<file path="config.mk">
export PLATFORM = asap7
export DESIGN_NAME = fifo_stream_ctrl
export DESIGN_NICKNAME = d
export VERILOG_FILES = /design/src/rtl/fifo_pkg.sv /design/src/rtl/fifomem.sv /design/src/rtl/fifo_stream_ctrl.sv
export SDC_FILE = /design/constraint.sdc
export NUM_CORES = 1
export LEC_CHECK = 0
export ABC_AREA = 1
export BUFFER_PORTS_ARGS = -buffer_cell BUFx2_ASAP7_75t_R
export CAP_MARGIN = 40
export CORE_UTILIZATION = 35
export CORNER = BC
export CTS_CLUSTER_SIZE = 10
export DETAILED_ROUTE_END_ITERATION = 10
export MAX_ROUTING_LAYER = M5
export PLACE_DENSITY = 0.6
export SLEW_MARGIN = 30
export SYNTH_ARGS = -nofsm -noshare
export SYNTH_HDL_FRONTEND = slang
export SYNTH_SLANG_ARGS = --single-unit
</file>
<file path="constraint.sdc">
# times in ps, capacitances in fF
create_clock -name clk -period 240 [get_ports clk]
set_input_delay 0 -clock clk [delete_from_list [all_inputs] [get_ports clk]]
set_output_delay 0 -clock clk [all_outputs]
set_load 5 [all_outputs]
</file>
<file path="src/rtl/fifo_pkg.sv">
// Shared constants for the stream FIFO family.
//   BUF_DEPTH  : depth of the show-ahead output prefetch buffer
//   ptr_width  : width of a binary read/write pointer (one wrap bit above
//                the RAM address)
package fifo_pkg;

  localparam int BUF_DEPTH = 2;

  function automatic int ptr_width(input int addrsize);
    return addrsize + 1;
  endfunction

endpackage

</file>
<file path="src/rtl/fifomem.sv">
// Dual-port RAM for the FIFO: synchronous write, 1-cycle registered read.
// A read and write to the same address in one cycle returns the old word.
//   clk          : clock
//   we/waddr/wdata : write port
//   re/raddr     : read request; rdata valid the cycle after re
//   rdata        : registered read data
module fifomem #(
  parameter int ADDRSIZE = 4,
  parameter int DATASIZE = 8
) (
  input  logic                clk,
  input  logic                we,
  input  logic [ADDRSIZE-1:0] waddr,
  input  logic [DATASIZE-1:0] wdata,
  input  logic                re,
  input  logic [ADDRSIZE-1:0] raddr,
  output logic [DATASIZE-1:0] rdata
);

  logic [DATASIZE-1:0] mem [2**ADDRSIZE];

  // Nonblocking read and write in one block give read-before-write.
  always_ff @(posedge clk) begin
    if (we) mem[waddr] <= wdata;
    if (re) rdata <= mem[raddr];
  end

endmodule

</file>
<file path="src/rtl/fifo_stream_ctrl.sv">
// Valid/ready stream FIFO: DEPTH-entry RAM plus a 2-entry show-ahead
// prefetch buffer, total capacity DEPTH+2.
//   clk, rst          : clock, asynchronous active-high reset
//   s_data/s_valid/s_ready : write side
//   m_data/m_valid/m_ready : read side (m_data is the head word)
//   count             : words held (RAM + in-flight read + buffer)
//   almost_full       : only with FIFO_STREAM_CTRL_ALMOST_FULL_EN defined;
//                       registered, high when count >= AF_LEVEL
module fifo_stream_ctrl
  import fifo_pkg::*;
#(
  parameter int ADDRSIZE = 4,
  parameter int DATASIZE = 8
`ifdef FIFO_STREAM_CTRL_ALMOST_FULL_EN
  ,
  parameter int AF_LEVEL = (2**ADDRSIZE) - 2
`endif
) (
  input  logic                clk,
  input  logic                rst,
  input  logic [DATASIZE-1:0] s_data,
  input  logic                s_valid,
  output logic                s_ready,
  output logic [DATASIZE-1:0] m_data,
  output logic                m_valid,
  input  logic                m_ready,
  output logic [ADDRSIZE:0]   count
`ifdef FIFO_STREAM_CTRL_ALMOST_FULL_EN
  ,
  output logic                almost_full
`endif
);

  localparam int PW = ptr_width(ADDRSIZE);
  localparam int CW = $clog2(BUF_DEPTH + 1);

  logic [PW-1:0]       wptr, rptr;
  logic [CW-1:0]       occ, occ_nxt, after_pop;
  logic                rd_vld;      // RAM read data lands this cycle
  logic [DATASIZE-1:0] buf_q   [BUF_DEPTH];
  logic [DATASIZE-1:0] buf_nxt [BUF_DEPTH];
  logic [DATASIZE-1:0] rdata;
  logic                ram_full, ram_empty, push, pop, re;

  assign ram_empty = (wptr == rptr);
  assign ram_full  = (wptr[PW-1] != rptr[PW-1]) &&
                     (wptr[PW-2:0] == rptr[PW-2:0]);

  // s_ready depends only on the pointers, never on m_ready.
  assign s_ready = !ram_full;
  assign push    = s_valid && s_ready;

  // Read data that has just left the RAM is visible as the head at once,
  // which gives the 2-cycle write-to-m_valid latency.
  assign m_valid = (occ != '0) || rd_vld;
  assign m_data  = (occ != '0) ? buf_q[0] : (rd_vld ? rdata : '0);
  assign pop     = m_valid && m_ready;

  // Prefetch only while buffer plus in-flight word, after this cycle's pop,
  // leaves room; so occ + rd_vld never exceeds BUF_DEPTH.
  assign after_pop = occ + CW'(rd_vld) - CW'(pop);
  assign re        = !ram_empty && (after_pop < CW'(BUF_DEPTH));

  assign count = (wptr - rptr) + PW'(occ) + PW'(rd_vld);

  // Append arriving read data behind the buffered words, then shift out
  // the head on a pop.
  always_comb begin
    buf_nxt = buf_q;
    for (int i = 0; i < BUF_DEPTH; i++)
      if (rd_vld && occ == CW'(i)) buf_nxt[i] = rdata;
    if (pop)
      for (int i = 0; i < BUF_DEPTH - 1; i++) buf_nxt[i] = buf_nxt[i+1];
    occ_nxt = after_pop;
  end

  always_ff @(posedge clk or posedge rst) begin
    if (rst) begin
      wptr   <= '0;
      rptr   <= '0;
      occ    <= '0;
      rd_vld <= 1'b0;
      buf_q  <= '{default: '0};
    end else begin
      if (push) wptr <= wptr + 1'b1;
      if (re)   rptr <= rptr + 1'b1;
      rd_vld <= re;
      occ    <= occ_nxt;
      buf_q  <= buf_nxt;
    end
  end

`ifdef FIFO_STREAM_CTRL_ALMOST_FULL_EN
  logic [PW-1:0] count_nxt;
  assign count_nxt = count + PW'(push) - PW'(pop);

  // Computed from next-cycle count so the flag lines up with count.
  always_ff @(posedge clk or posedge rst) begin
    if (rst) almost_full <= 1'b0;
    else     almost_full <= (int'(count_nxt) >= AF_LEVEL);
  end
`endif

  fifomem #(
    .ADDRSIZE(ADDRSIZE),
    .DATASIZE(DATASIZE)
  ) u_mem (
    .clk   (clk),
    .we    (push),
    .waddr (wptr[PW-2:0]),
    .wdata (s_data),
    .re    (re),
    .raddr (rptr[PW-2:0]),
    .rdata (rdata)
  );

endmodule

</file>
# Word level (Yosys, flattened, before mapping)
# Memory sizes are Yosys's and may differ from the RTL's. A register that Yosys moved wholly into a read port is not among the register bits.
# Cells that the tools add are included.
[classes]
order_cmp = 1
addsub = 7
n_eq_ne = 4
n_mux = 7
n_reduce_logical = 12
[op_table]
columns = ["op", "count"]
rows = [
  ["$mux 8", 5],
  ["$add 5x1->5 const B", 2],
  ["$logic_and 1x1->1", 6],
  ["$add 5x1->5", 1],
  ["$add 5x2->5", 1],
  ["$eq 5x5->1", 1],
  ["$sub 5x5->5", 1],
  ["$eq 4x4->1", 1],
  ["$reduce_bool 2->1", 2],
  ["$add 2x1->2", 1],
  ["$eq 2x1->1 const B", 1],
  ["$logic_not 1->1", 2],
  ["$logic_not 2->1", 1],
  ["$lt 2x2->1 const B", 1],
  ["$mux 1", 2],
  ["$sub 2x1->2", 1],
  ["$logic_or 1x1->1", 1],
  ["$ne 1x1->1", 1],
]
[word_totals]
inputBits = 12
mem_count = 1
word_cells = 38
output_inout_bits = 15
ramBits = 128
reg_bits = 29
[mem_list]
columns = ["name", "depth", "word_bits", "rd", "rd_ports_with_merged_regs", "wr", "line", "source"]
rows = [
  ["u_mem.mem", 16, 8, 1, 1, 1, "fifomem.sv:20", "logic [DATASIZE-1:0] mem [2**ADDRSIZE];"],
]

# Logic depth before layout (Yosys ltp)
# Gate-level depths: netlist (run 1).
[logic_depth]
depth_word = 6
depth_mapped = 11

# Modules after synthesis
# A second synthesis (run 1) with hierarchy kept.
[hier_totals]
hier_cells = 1012
area_unflattened_um2 = 130.229
[by_module_without_submodules]
columns = ["module", "n_inst", "seq_area_each_um2", "cells_per_inst", "area_per_inst_um2"]
rows = [
  ["fifomem", 1, 39.658, 822, 102.381],
  ["fifo_stream_ctrl", 1, 10.993, 190, 27.848],
]

# Worst setup path after synthesis (run 1)
# No wires, ideal clock.
[synth_path]
path_kind = "reg2out"
start = "register rptr[0]"
end = "output port count[2]"
path_slack_ps = -48.6
t_arrival_ps = 288.6
stages_incl_launch_ff = 10
path_buffers = 3
cell_sequence = "DFFASRHQNx1 -> BUFx2 -> BUFx2 -> BUFx2 -> XNOR2x2 -> FAx1 -> INVx1 -> FAx1 -> INVx1 -> FAx1"
[synth_between]
elab_chain_len = 3
[synth_rtl]
columns = ["item", "line", "source"]
rows = [
  ["from (decl)", "fifo_stream_ctrl.sv:37", "logic [PW-1:0] wptr, rptr;"],
  ["from (signal assigned)", "fifo_stream_ctrl.sv:86", "if (re) rptr <= rptr + 1'b1;"],
  ["$sub 5x5->5", "fifo_stream_ctrl.sv:64", "assign count = (wptr - rptr) + PW'(occ) + PW'(rd_vld);"],
  ["$add 5x2->5", "fifo_stream_ctrl.sv:64", ""],
  ["$add 5x1->5", "fifo_stream_ctrl.sv:64", ""],
  ["to (decl)", "fifo_stream_ctrl.sv:27", "output logic [ADDRSIZE:0] count"],
]
# No other way between the ends.

# Worst setup path after layout (run 1)
[layout_path]
start = "register occ[1]"
end = "output port count[4]"
[layout_between]
elab_chain_len = 2
[layout_rtl]
columns = ["item", "line", "source"]
rows = [
  ["from (decl)", "fifo_stream_ctrl.sv:38", "logic [CW-1:0] occ, occ_nxt, after_pop;"],
  ["from (signal assigned)", "fifo_stream_ctrl.sv:88", "occ <= occ_nxt;"],
  ["$add 5x2->5", "fifo_stream_ctrl.sv:64", ""],
  ["$add 5x1->5", "fifo_stream_ctrl.sv:64", ""],
]
# No other way between the ends.

==> results.md, run 1 <==
* Final hold slack at 3.98 ps
* Synth Cell Area at 156 um2
* IO Port Bufs at 26
* Period minus WS final at 279 ps
* Required @ worst endpoint at 240 ps
* Ys Warns at 1
* RSZ-0062 raised after global routing: yes
* Routed WL at 3.36 mm
* Worst EP arrival at 279 ps
* Max Fclk at 3580 MHz
* Measured slew at the worst slew-check pin at 130 ps
* DRT Pass-1 Iters at 5
* DP HPWL at 2.20 mm
* DRC viols at 0
* Root buf cell: BUFx4
* Post-Syn Area per Cell at between 0.1 and 0.15 um2
* Die X at ~23 um
* Clock transition at the registers of the reported paths at about 14 ps
* Failing checks: negative setup slack
* Non-Filler Instances at 1479
* Post-synth top area share at 25.4%
* Run status: finished, violations left
* Slew Viols, Final at 0
* DRT iter0 DRCs at 183
* Wire per inst at 2.27 um
* Placed insts at between 1000 and 1500
* Ranking of synthesized cells by area: DFFHQNx1 25%, OAI21x1 15%, NAND2x1 13%, NAND3x1 12%, DFFASRHQNx1 7.1%
* Syn-to-layout area delta at 11.4%
* Crit path kind: reg -> out
* Num rows at 77
* Vias in the first global route at 9235
* Bufs on Longest Clock Path at 2
* Worst min path class: in -> reg
* Share of cells above drive strength 1 at about 18%
* Post-Synthesis Cells at approximately 1200
* Distinct cells, synth at 26
* Power Dens Cells at about 47000 mW/mm2
* P_leak at 0.101 uW
* Crit. End Element: output pin
* # IOs at 27
* Clk sinks at 165
* Routed vias/inst at 6.88
* Register bit count reported by yosys at 165
* VDD IR-drop max at 0.0285 V
* Clock skew at slightly below 4 ps
* Starting Density at 35.6%
* Layout Utilization at about two fifths
* GR Overflow Total at 0
* Largest net degree at the start of global routing at between 50 and 60
* Die area at 534 um2
* H-tree depth at 4
* Nets at 1328
* Clock Latency Late Sink at 65 ps
* Crit start category: register
* First-pass GRT wire length at 5.13 mm
* Total CTS buffers at 17
* Final hold violation count at 0
* Relative slew slack at 59.5%
* Final setup margin at -39.0 ps
* Register area share after synthesis at 32.5%
* GRT Total Usage at 10.0%
* Max-Cap Viols at 0
* Antenna Nets Post-Route at 0
* GPL Wtd Cong at 0.589
* Worst Path Max Fanout at 3
* CTS tree: built
* Core area at 438 um2
* Die height at 23.1 um
* Synth area leader: DFFHQNx1
* Final period util at 116%
* Final setup vio count at 9
* Via Count at around 10000
* Ant. Diodes at 0
[routing by layer]
layer	vias to the layer above	GRT usage, %	wire (um)
M1	3990	-	-
M2	5782	19.6	1490
M3	378	15.0	1630
M4	20	1.97	222
M5	0	0.943	24
M6	0	-	0
M7	-	-	0
[worst max-delay path, stage by stage (launching register included)]
cell and delay, ps:
DFFASRHQNx1 45, INVx2 11, FAx1 54, FAx1 23, INVx1 15, OA21x2 17
OAI21x1 10, XOR2x2 25, BUFx6f 13
[layout make-up]
cell class | instances | area [um2]
well taps | 154 | 4.49
inverters | 156 | 6.90
fillers | 2062 | 264
repair buffers | 152 | 15.9
flip-flops and latches | 165 | 50.7
multi-input cells | 791 | 89.3
tie cells | 29 | 1.27
clock inverters | 12 | 1.30
clock buffers | 20 | 3.95
[flip-flops by register name (all words and copies together), names as in the netlist]
| signal | flops |
|---|---|
| u_mem.mem | 128 |
| buf_q | 16 |
| u_mem.rdata | 8 |
| rptr | 5 |
| wptr | 5 |
| occ | 2 |
| rd_vld | 1 |
[metrics by stage]
| stage | setup TNS, ps | power [uW] | cell area, um2 | worst slack (ps) |
|---|---|---|---|---|
| after global routing | -421 | 8480 | 174 | -53.4 |
| after global placement | 0 | 6990 | 161 | 1.11 |
| after detailed placement | -5.38 | 7010 | 161 | -2.08 |
| final | -124 | 8180 | 174 | -39.0 |
| after CTS | -232 | 8050 | 171 | -42.6 |
| after floorplan | -18.2 | 6380 | 157 | -18.2 |
[cells in the mapped netlist]
| cell type | count |
|---|---|
| AND2x2 | 5 |
| AND3x1 | 2 |
| AO21x1 | 37 |
| AOI21x1 | 68 |
| BUFx12f | 10 |
| BUFx2 | 60 |
| BUFx3 | 21 |
| BUFx4 | 1 |
| BUFx4f | 4 |
| BUFx5 | 1 |
| BUFx6f | 3 |
| DFFASRHQNx1 | 29 |
| DFFHQNx1 | 136 |
| FAx1 | 4 |
| INVx1 | 156 |
| NAND2x1 | 233 |
| NAND2x2 | 1 |
| NAND3x1 | 113 |
| NOR2x1 | 89 |
| NOR2x2 | 5 |
| OA21x2 | 2 |
| OAI21x1 | 198 |
| OAI22x1 | 8 |
| TIEHIx1 | 1 |
| XNOR2x2 | 6 |
| XOR2x2 | 20 |
[worst paths after layout]
kind | cells past startpoint | start | slack (ps) | endpoint
setup / recovery | 8 | occ[1] | -39 | count[4]
hold / removal | 6 | s_data[1] | 4 | u_mem.mem[15][1]
setup reg to reg | 11 | rptr[0] | -7 | u_mem.rdata[7]
max in group asynchronous | 10 | rst | 174 | buf_q[9]
hold reg to reg | 3 | u_mem.mem[13][0] | 44 | u_mem.mem[13][0]
min in group asynchronous | 8 | rst | 5 | rptr[0]
[where the power goes]
group | switching [uW] | leakage (uW) | total (uW) | internal (uW)
sequential | 372 | 0.0247 | 2300 | 1930
clock | 450 | 0.00457 | 942 | 492
combinational | 3060 | 0.0720 | 4940 | 1880
[cell usage in the layout (no fill, tap or decap), types with 20 or more instances in the layout]
cell / Yosys / final
NAND2x1: 233 / 219
NOR2x1: 89 / 88
AO21x1: 37 / 37
DFFASRHQNx1: 29 / 29
NAND3x1: 113 / 113
TIEHIx1: 1 / 29
AOI21x1: 68 / 68
BUFx6f: 3 / 23
OAI21x1: 198 / 198
BUFx2: 60 / 74
XOR2x2: 20 / 20
INVx1: 156 / 153
BUFx3: 21 / 45
DFFHQNx1: 136 / 136
[repair_timing]
item	in CTS	in global routing
cloned	0	3
gates resized for setup	12	38
endpoints found under the hold margin	168	1
setup endpoints to repair	10	66
pin swaps	5	15
setup buffers	4	9
hold buffers	49	1
[cell families (layout without fill, tap and decap cells)]
group	after synthesis	in the layout	share of synthesized area (%)
buf+inv	256	340	10.8
compound gates	313	313	22.9
fa+ha+maj	4	4	0.524
flops	165	165	32.5
other cells	1	29	0.0281
xor+xnor	26	26	2.68
simple gates	448	448	30.7
Note: power is estimated with default switching activity, not from simulation.
==> run 2: changes to the inputs <==
--- a/config.mk
+++ b/config.mk
@@ -6,12 +6,13 @@
 export NUM_CORES = 1
 export LEC_CHECK = 0
 export ABC_AREA = 1
-export BUFFER_PORTS_ARGS = -buffer_cell BUFx2_ASAP7_75t_R
+export BUFFER_PORTS_ARGS = -buffer_cell BUFx4_ASAP7_75t_R
 export CAP_MARGIN = 40
 export CORE_UTILIZATION = 35
 export CORNER = BC
 export CTS_CLUSTER_SIZE = 10
 export DETAILED_ROUTE_END_ITERATION = 10
+export GPL_TIMING_DRIVEN = 0
 export MAX_ROUTING_LAYER = M5
 export PLACE_DENSITY = 0.6
 export SLEW_MARGIN = 30
==> run 2 against run 1 <==
The run still ends with negative setup slack unresolved. Register-to-register slack worse by 3 ps. Critical path depth is 3 higher. Sequential share of layout area is 2.3 points lower. Total power is 11% higher. Clock power is 18% higher. Core utilization is 3.4 points higher. Fmax is 3.5% lower. Die area stayed put. Global-route usage is 0.89 points higher. Sequential cell count stayed put. Non-clock buffer count is 91 higher. Sequential power hardly changed. Critical endpoint unchanged. Largest power group unchanged.
==> results.md, run 2 (synthesized netlist as in run 1, its figures left out) <==
* Run status: finished, violations left
* Failing checks: negative setup slack
* RSZ-0062 raised after global routing: yes
* Wl on M2 at 1.61 mm (+8.6%)
* Ant. Diodes at 0 (unchanged)
* GR Overflow Total at 0 (unchanged)
* FF-to-FF setup slack at -10 ps (-3 ps)
* Slew Viols, Final at 0 (unchanged)
* Antenna Nets Post-Route at 0 (unchanged)
* Root buf cell: BUFx4
* Critical Path, Cell by Cell: BUFx6f > BUFx12f > XNOR2x2 > FAx1 > INVx1 > FAx1 > INVx1 > OA21x2 > OAI21x1 > XOR2x2 > BUFx6f
* First-pass GRT wire length at 5.45 mm (+6.2%)
* Final period util at 121% (+4.3 points)
* Max-Cap Viols at 0 (unchanged)
* Bufs on Longest Clock Path at 2 (unchanged)
* DRC viols at 0 (unchanged)
* Final setup margin at -49.2 ps (-10.2 ps)
* Final hold slack at 0.491 ps (-3.49 ps)
* Clock skew at 5.16 ps (+1.31 ps)
* CTS tree: built
* Total CTS buffers at 17 (unchanged)
* DRT iter0 DRCs at 158 (-14%)
* Largest Register: u_mem.mem
* Wire per inst at 2.51 um (+11%)
* GPL Wtd Cong at 0.661 (+12%)
* P_leak at 0.117 uW (+16%)
* DP HPWL at 2.58 mm (+17%)
* Final hold violation count at 0 (unchanged)
* Worst min path class: in -> async
* Reg2reg path depth at 12 (+1)
* Vias in the first global route at 9501 (+2.9%)
* Crit path largest cell delay at 43 ps (-11 ps)
* VDD IR-drop max at 0.0292 V (+2.6%)
* Largest net degree at the start of global routing at 18 (-65%)
* Routed wl M3 at 2.00 mm (+23%)
* Placed Area at 164 um2 (+1.8%)
* Buffers & Inverters on Critical Path at 5 (+2)
* Crit start category: register
* Sequential power share at 25.3% (-2.8 points)
* Internal power at 4930 uW (+15%)
* Final setup vio count at 106 (+97)
* Clock Latency Late Sink at 66 ps (about the same)
* Via Count at 11000 (+7.8%)
* Post-route cell area at 189 um2 (+8.6%)
* Core area at 438 um2 (unchanged)
* Max Fclk at 3460 MHz (-3.5%)
* Net Sw Frac at 45.6% (-1.8 points)
* Num rows at 77 (unchanged)
* Relative slew slack at 68.2% (+8.7 points)
* Die X at 23.1 um (unchanged)
* Crit-path slowest cell: DFFASRHQNx1
* Die area at 534 um2 (unchanged)
* Worst EP arrival at 289 ps (+10 ps)
* Tot Pwr at 9080 uW (+11%)
* RR Startpoint: rptr[0]
* Starting Density at 35.6% (unchanged)
* Power Dens Cells at 48100 mW/mm2 (+2.2%)
* Period minus WS final at 289 ps (+10.2 ps)
* Clock network fraction of total power at 12.3% (+0.8 points)
* Crit. End Element: output pin
* Largest regs: u_mem.mem: 128 flops, buf_q: 16 flops, u_mem.rdata: 8 flops
* IO Port Bufs at 18 (-31%)
* Nets at 1421 (+7.0%)
* Max reg flops at 128 (unchanged)
* Comb pwr share at 62.4% (+2.1 points)
* Switching power total at 4140 uW (+6.8%)
* M4 wire length at 312 um (+41%)
* DRT Pass-1 Iters at 4 (-1)
* GRT Total Usage at 10.9% (+0.89 points)
* Required @ worst endpoint at 240 ps (about the same)
* Syn-to-layout area delta at 21.0%
* Crit path kind: reg -> out
* Total negative setup slack at -609 ps (-484 ps)
* Most common cell after layout, fill and taps aside: NAND2x1
* Worst Path Max Fanout at 2 (-1)
* Delay-heaviest family, CP: buffers and inverters
* # IOs at 27 (unchanged)
* Layout Utilization at 43.1% (+3.4 points)
* Routed vias/inst at 6.98 (+1.4%)
* Worst R2R End: u_mem.mem[2][1]
* Share of cells above drive strength 1 at 24.5% (+6.4 points)
* Die height at 23.1 um (unchanged)
* Clock transition at the registers of the reported paths at 16 ps (+2 ps)
* Measured slew at the worst slew-check pin at 102 ps (-27.9 ps)
* Commonest cells after routing, fill and taps aside: 222 x NAND2x1, 198 x OAI21x1, 153 x INVx1, 136 x DFFHQNx1, 102 x NAND3x1
* H-tree depth at 4 (unchanged)
* Routed WL at 3.95 mm (+18%)
* Clk sinks at 165 (unchanged)
run 2: cell types whose count changed in the layout (fill, tap and decap cells not counted), moves of 7 or more:
cell     before  now
NAND3x1     113  102
BUFx6f       23   53
BUFx2        74   83
BUFx12f       4   25
NOR2x2        6   13
BUFx4         1   16
BUFx3        45   61
NAND3x2       0   11
run 2: metrics by stage:
step / worst slack [ps] / cells
floorplan: -18.2 / 1241
global placement: -24.9 / 1413
detailed placement: -25.5 / 1415
CTS: -52.4 / 1501
global route: -61.1 / 1572
finish: -49.2 / 1572
run 2: layout make-up:
class                      instances  area [um2]
tie                               29        1.27
buffer                            96        11.9
tap                              154        4.49
multi-input combinational        793        91.2
clock buffer                      24        5.50
inverter                         156        6.88
timing repair buffer             147        16.1
clock inverter                     8       0.656
sequential                       165        50.7
fill                            2165         249
run 2: worst max-delay path by stage:
| stage | startpoint | cells after the start | slack (ps) | to |
|---|---|---|---|---|
| 6_report | rptr[0] | 11 | -49 | count[4] |
| 5_1_grt | rptr[0] | 11 | -61 | count[4] |
| 4_1_cts | rptr[0] | 11 | -52 | count[4] |
| 3_5_place_dp | rptr[1] | 9 | -25 | u_mem.mem[6][7] |
| 3_3_place_gp | rptr[1] | 9 | -25 | u_mem.mem[14][7] |
| 2_1_floorplan | rptr[0] | 9 | -18 | count[2] |
run 2: worst min-delay path, delay by kind of cell:
family | cells | cell delay [ps]
buffers and inverters | 7 | 88
run 2: timing repair:
item,CTS,global route
resized for setup,56,123
gates cloned,3,22
hold endpoints to repair,155,0
pin swaps,11,72
endpoints found under the setup margin,117,153
setup buffers,16,52
hold buffers,36,0
run 2: power groups by stage:
stage	combinational, uW	clock [uW]	sequential, uW
finish	5670	1110	2300
global route	5880	1150	2320
CTS	5020	1120	2280
detailed placement	4810	0	2320
global placement	4790	0	2320
floorplan	4100	0	2280
run 2: metal layers:
metal	global-route usage, %	vias to the layer above	share of wire (%)
M7	-	-	0
M3	17.4	509	50
M2	20.5	6251	41
M4	1.61	38	7.9
M5	1.12	0	0.78
M1	-	4167	-
M6	-	0	0
==> run 3: changes to the inputs <==
--- a/config.mk
+++ b/config.mk
@@ -5,7 +5,6 @@
 export SDC_FILE = /design/constraint.sdc
 export NUM_CORES = 1
 export LEC_CHECK = 0
-export ABC_AREA = 1
 export BUFFER_PORTS_ARGS = -buffer_cell BUFx4_ASAP7_75t_R
 export CAP_MARGIN = 40
 export CORE_UTILIZATION = 35
==> run 3 against run 2 <==
The run still ends with negative setup slack unresolved. Final cell count down 21%. Core utilization grew 1.4 points. Final area decreased by 22%. Non-clock buffer count is 20 lower. Critical path type unchanged. Largest power group unchanged. Highest routed layer unchanged.
==> results.md, run 3 <==
* Num rows at 67 (-13%)
* Largest regs: u_mem.mem: 128 flops, buf_q: 16 flops, u_mem.rdata: 8 flops
* Share of cells above drive strength 1 at 38.9% (+14 points)
* Via Count at 8355 (-24%)
* Run status: finished, violations left
* Measured slew at the worst slew-check pin at 66.3 ps (-35.4 ps)
* Post-synth top area share at 33.5% (+8.1 points)
* Post-route cell area at 148 um2 (-22%)
* Syn-to-layout area delta at 24.9%
* DP HPWL at 1.90 mm (-26%)
* Clock skew at 4.12 ps (-1.04 ps)
* Routed vias/inst at 6.74 (-3.3%)
* Hold EP: u_mem.mem[3][5]
* First-pass GRT wire length at 4.00 mm (-27%)
* FF-to-FF setup slack at -19 ps (-9 ps)
* Bufs on Longest Clock Path at 2 (unchanged)
* Reg2reg path depth at 10 (-2)
* Antenna Nets Post-Route at 0 (unchanged)
* Period minus WS final at 313 ps (+23.5 ps)
* Die X at 20.4 um (-12%)
* Largest Register: u_mem.mem
* Clock transition at the registers of the reported paths at 12 ps (-4 ps)
* Total CTS buffers at 17 (unchanged)
* Register bit count reported by yosys at 165 (unchanged)
* Post-Syn Area per Cell at 0.132 um2 (+2.9%)
* H-tree depth at 4 (unchanged)
* CTS tree: built
* Wire per inst at 2.20 um (-12%)
* Max Fclk at 3200 MHz (-7.5%)
* Worst hold stages at 5
* Worst min path class: in -> reg
* Max reg flops at 128 (unchanged)
* Largest net degree at the start of global routing at 17 (-1)
* Post-Synthesis Cells at 895 (-26%)
* DRC viols at 0 (unchanged)
* Synth Flop Type: DFFHQNx1
* Final hold violation count at 0 (unchanged)
* Max-Cap Viols at 0 (unchanged)
* Crit. End Element: output pin
* Hold path startpoint: s_data[5]
* RSZ-0062 raised after global routing: yes
* Ranking of synthesized cells by area: DFFHQNx1 34%, AO21x1 10%, DFFASRHQNx1 9.3%, NOR2x1 8.0%, OA211x2 5.5%
* Required @ worst endpoint at 240 ps (about the same)
* Final setup margin at -72.7 ps (-23.5 ps)
* Worst R2R End: u_mem.mem[7][7]
* Clk sinks at 165 (unchanged)
* Starting Density at 35.6% (about the same)
* Filler instances at 1699 (-22%)
* Nets at 1108 (-22%)
* Relative slew slack at 79.3% (+11 points)
* Commonest cells after routing, fill and taps aside: 139 x AO21x1, 136 x DFFHQNx1, 97 x NOR2x1, 82 x INVx1, 76 x BUFx2
* Critical Path, Cell by Cell: BUFx6f > BUFx12f > XNOR2x2 > FAx1 > INVx1 > FAx1 > INVx1 > OA21x2 > OA21x2 > OAI22x1 > XNOR2x2 > BUFx6f
* Crit path largest cell delay at 42 ps (about the same)
* Register area share after synthesis at 42.8% (+10 points)
* Vias in the first global route at 7300 (-23%)
* Delay-heaviest family, CP: buffers and inverters
* Clock Latency Late Sink at 64 ps (about the same)
* GR Overflow Total at 0 (unchanged)
* Buffers & Inverters on Critical Path at 5 (unchanged)
* DRT iter0 DRCs at 170 (+7.6%)
* Worst EP arrival at 313 ps (+24 ps)
* P_leak at 0.0964 uW (-18%)
* Critical path origin: rptr[0]
* Routed WL at 2.73 mm (-31%)
* Crit path kind: reg -> out
* Crit-path slowest cell: DFFASRHQNx1
* Synth Cell Area at 118 um2 (-24%)
* Distinct cells, synth at 36 (+38%)
* DRT Pass-1 Iters at 4 (unchanged)
* Failing checks: negative setup slack
* Die height at 20.4 um (-12%)
* Layout Utilization at 44.5% (+1.4 points)
* Ys Warns at 1 (unchanged)
* Commonest cells in the netlist: 139 x AO21x1, 136 x DFFHQNx1, 108 x NOR2x1, 85 x INVx1, 74 x NAND2x1
* Most frequent cell after synthesis: AO21x1
* # IOs at 27 (unchanged)
* RR Startpoint: rptr[0]
* Total negative setup slack at -1185 ps (-576 ps)
* VDD IR-drop max at 0.00995 V (-66%)
* Synth area leader: DFFHQNx1
* GPL Wtd Cong at 0.627 (-5.1%)
* Root buf cell: BUFx4
* Power Dens Cells at 52900 mW/mm2 (+10%)
* GRT Total Usage at 10.3% (-0.67 points)
* Ant. Diodes at 0 (unchanged)
* Placed Area at 127 um2 (-23%)
* Most common cell after layout, fill and taps aside: AO21x1
* Die area at 416 um2 (-22%)
* Slew Viols, Final at 0 (unchanged)
* Worst Path Max Fanout at 4 (+2)
* Final period util at 130% (+9.8 points)
* Async S/R FF share, synth at 17.6% (unchanged)
* Final setup vio count at 131 (+24%)
* Crit start category: register
* IO Port Bufs at 25 (+7)
* Core area at 332 um2 (-24%)
## run 3: per-stage QoR
stage	cells	power [uW]	setup slack (ps)	hold slack, ps
finish	1239	7820	-72.7	3.33
global route	1239	8060	-84.7	0.711
CTS	1165	7600	-81.9	0.212
detailed placement	1084	6350	-52.2	19.0
global placement	1082	6340	-51.8	27.5
floorplan	923	5710	-25.9	3.58
## run 3: worst reg2reg max path: cells and delay by family (launching register included)
kind	cells	stage delay [ps]
xor gates and xnor gates	1	19
buffers and inverters	6	106
DFF	1	42
and+or+nand+nor	2	67
AOI/OAI and AO/OA	1	17
## run 3: timing repair
action,CTS,global route
hold buffers,41,0
gates resized for setup,23,91
pin swaps,6,14
endpoints found under the setup margin,141,134
cloned,0,12
setup buffers,10,63
endpoints found under the hold margin,170,0
## run 3: how the worst max path moves through the flow
stage	end	slack, ps	cells after the start
after CTS	count[4]	-82	12
after detailed placement	count[4]	-52	13
after global routing	count[4]	-85	12
after floorplan	count[2]	-26	9
after global placement	count[4]	-52	13
final	count[4]	-73	12
## run 3: layout make-up
type                    count  area [um2]  share of cell area, %
well taps                 134        3.91                   2.64
clock buffers              29        5.88                   3.98
clock inverters             3       0.233                  0.158
plain buffers              70        8.69                   5.88
repair buffers            153        15.3                   10.4
inverters                  86        3.83                   2.59
flip-flops and latches    165        50.7                   34.3
tie cells                  29        1.27                  0.858
multi-input cells         570        58.0                   39.3
## run 3: cells by family (layout without fill, tap and decap cells)
kind of cell             after synthesis  count (layout)  synth area share [%]
adder cells (fa/ha/maj)                5               5                 0.801
AND/OR/NAND/NOR                      271             271                  20.7
XOR/XNOR                              24              24                  3.28
AO/OA/AOI/OAI                        270             270                  23.4
buffers and inverters                159             341                  8.97
other                                  1              29                0.0370
flip-flops                           165             165                  42.8
## run 3: metal layers
metal	up-vias	wire length, um	GRT usage, %	share of wire [%]
M7	-	0	-	0
M5	0	34	1.57	1.2
M4	31	174	1.80	6.4
M2	4658	1150	18.8	42
M6	0	0	-	0
M3	331	1370	16.1	50
M1	3335	-	-	-
## run 3: report_power, final
group	switching, uW	internal [uW]
sequential	394	2060
combinational	1930	2340
clock	406	687
total	2730	5090
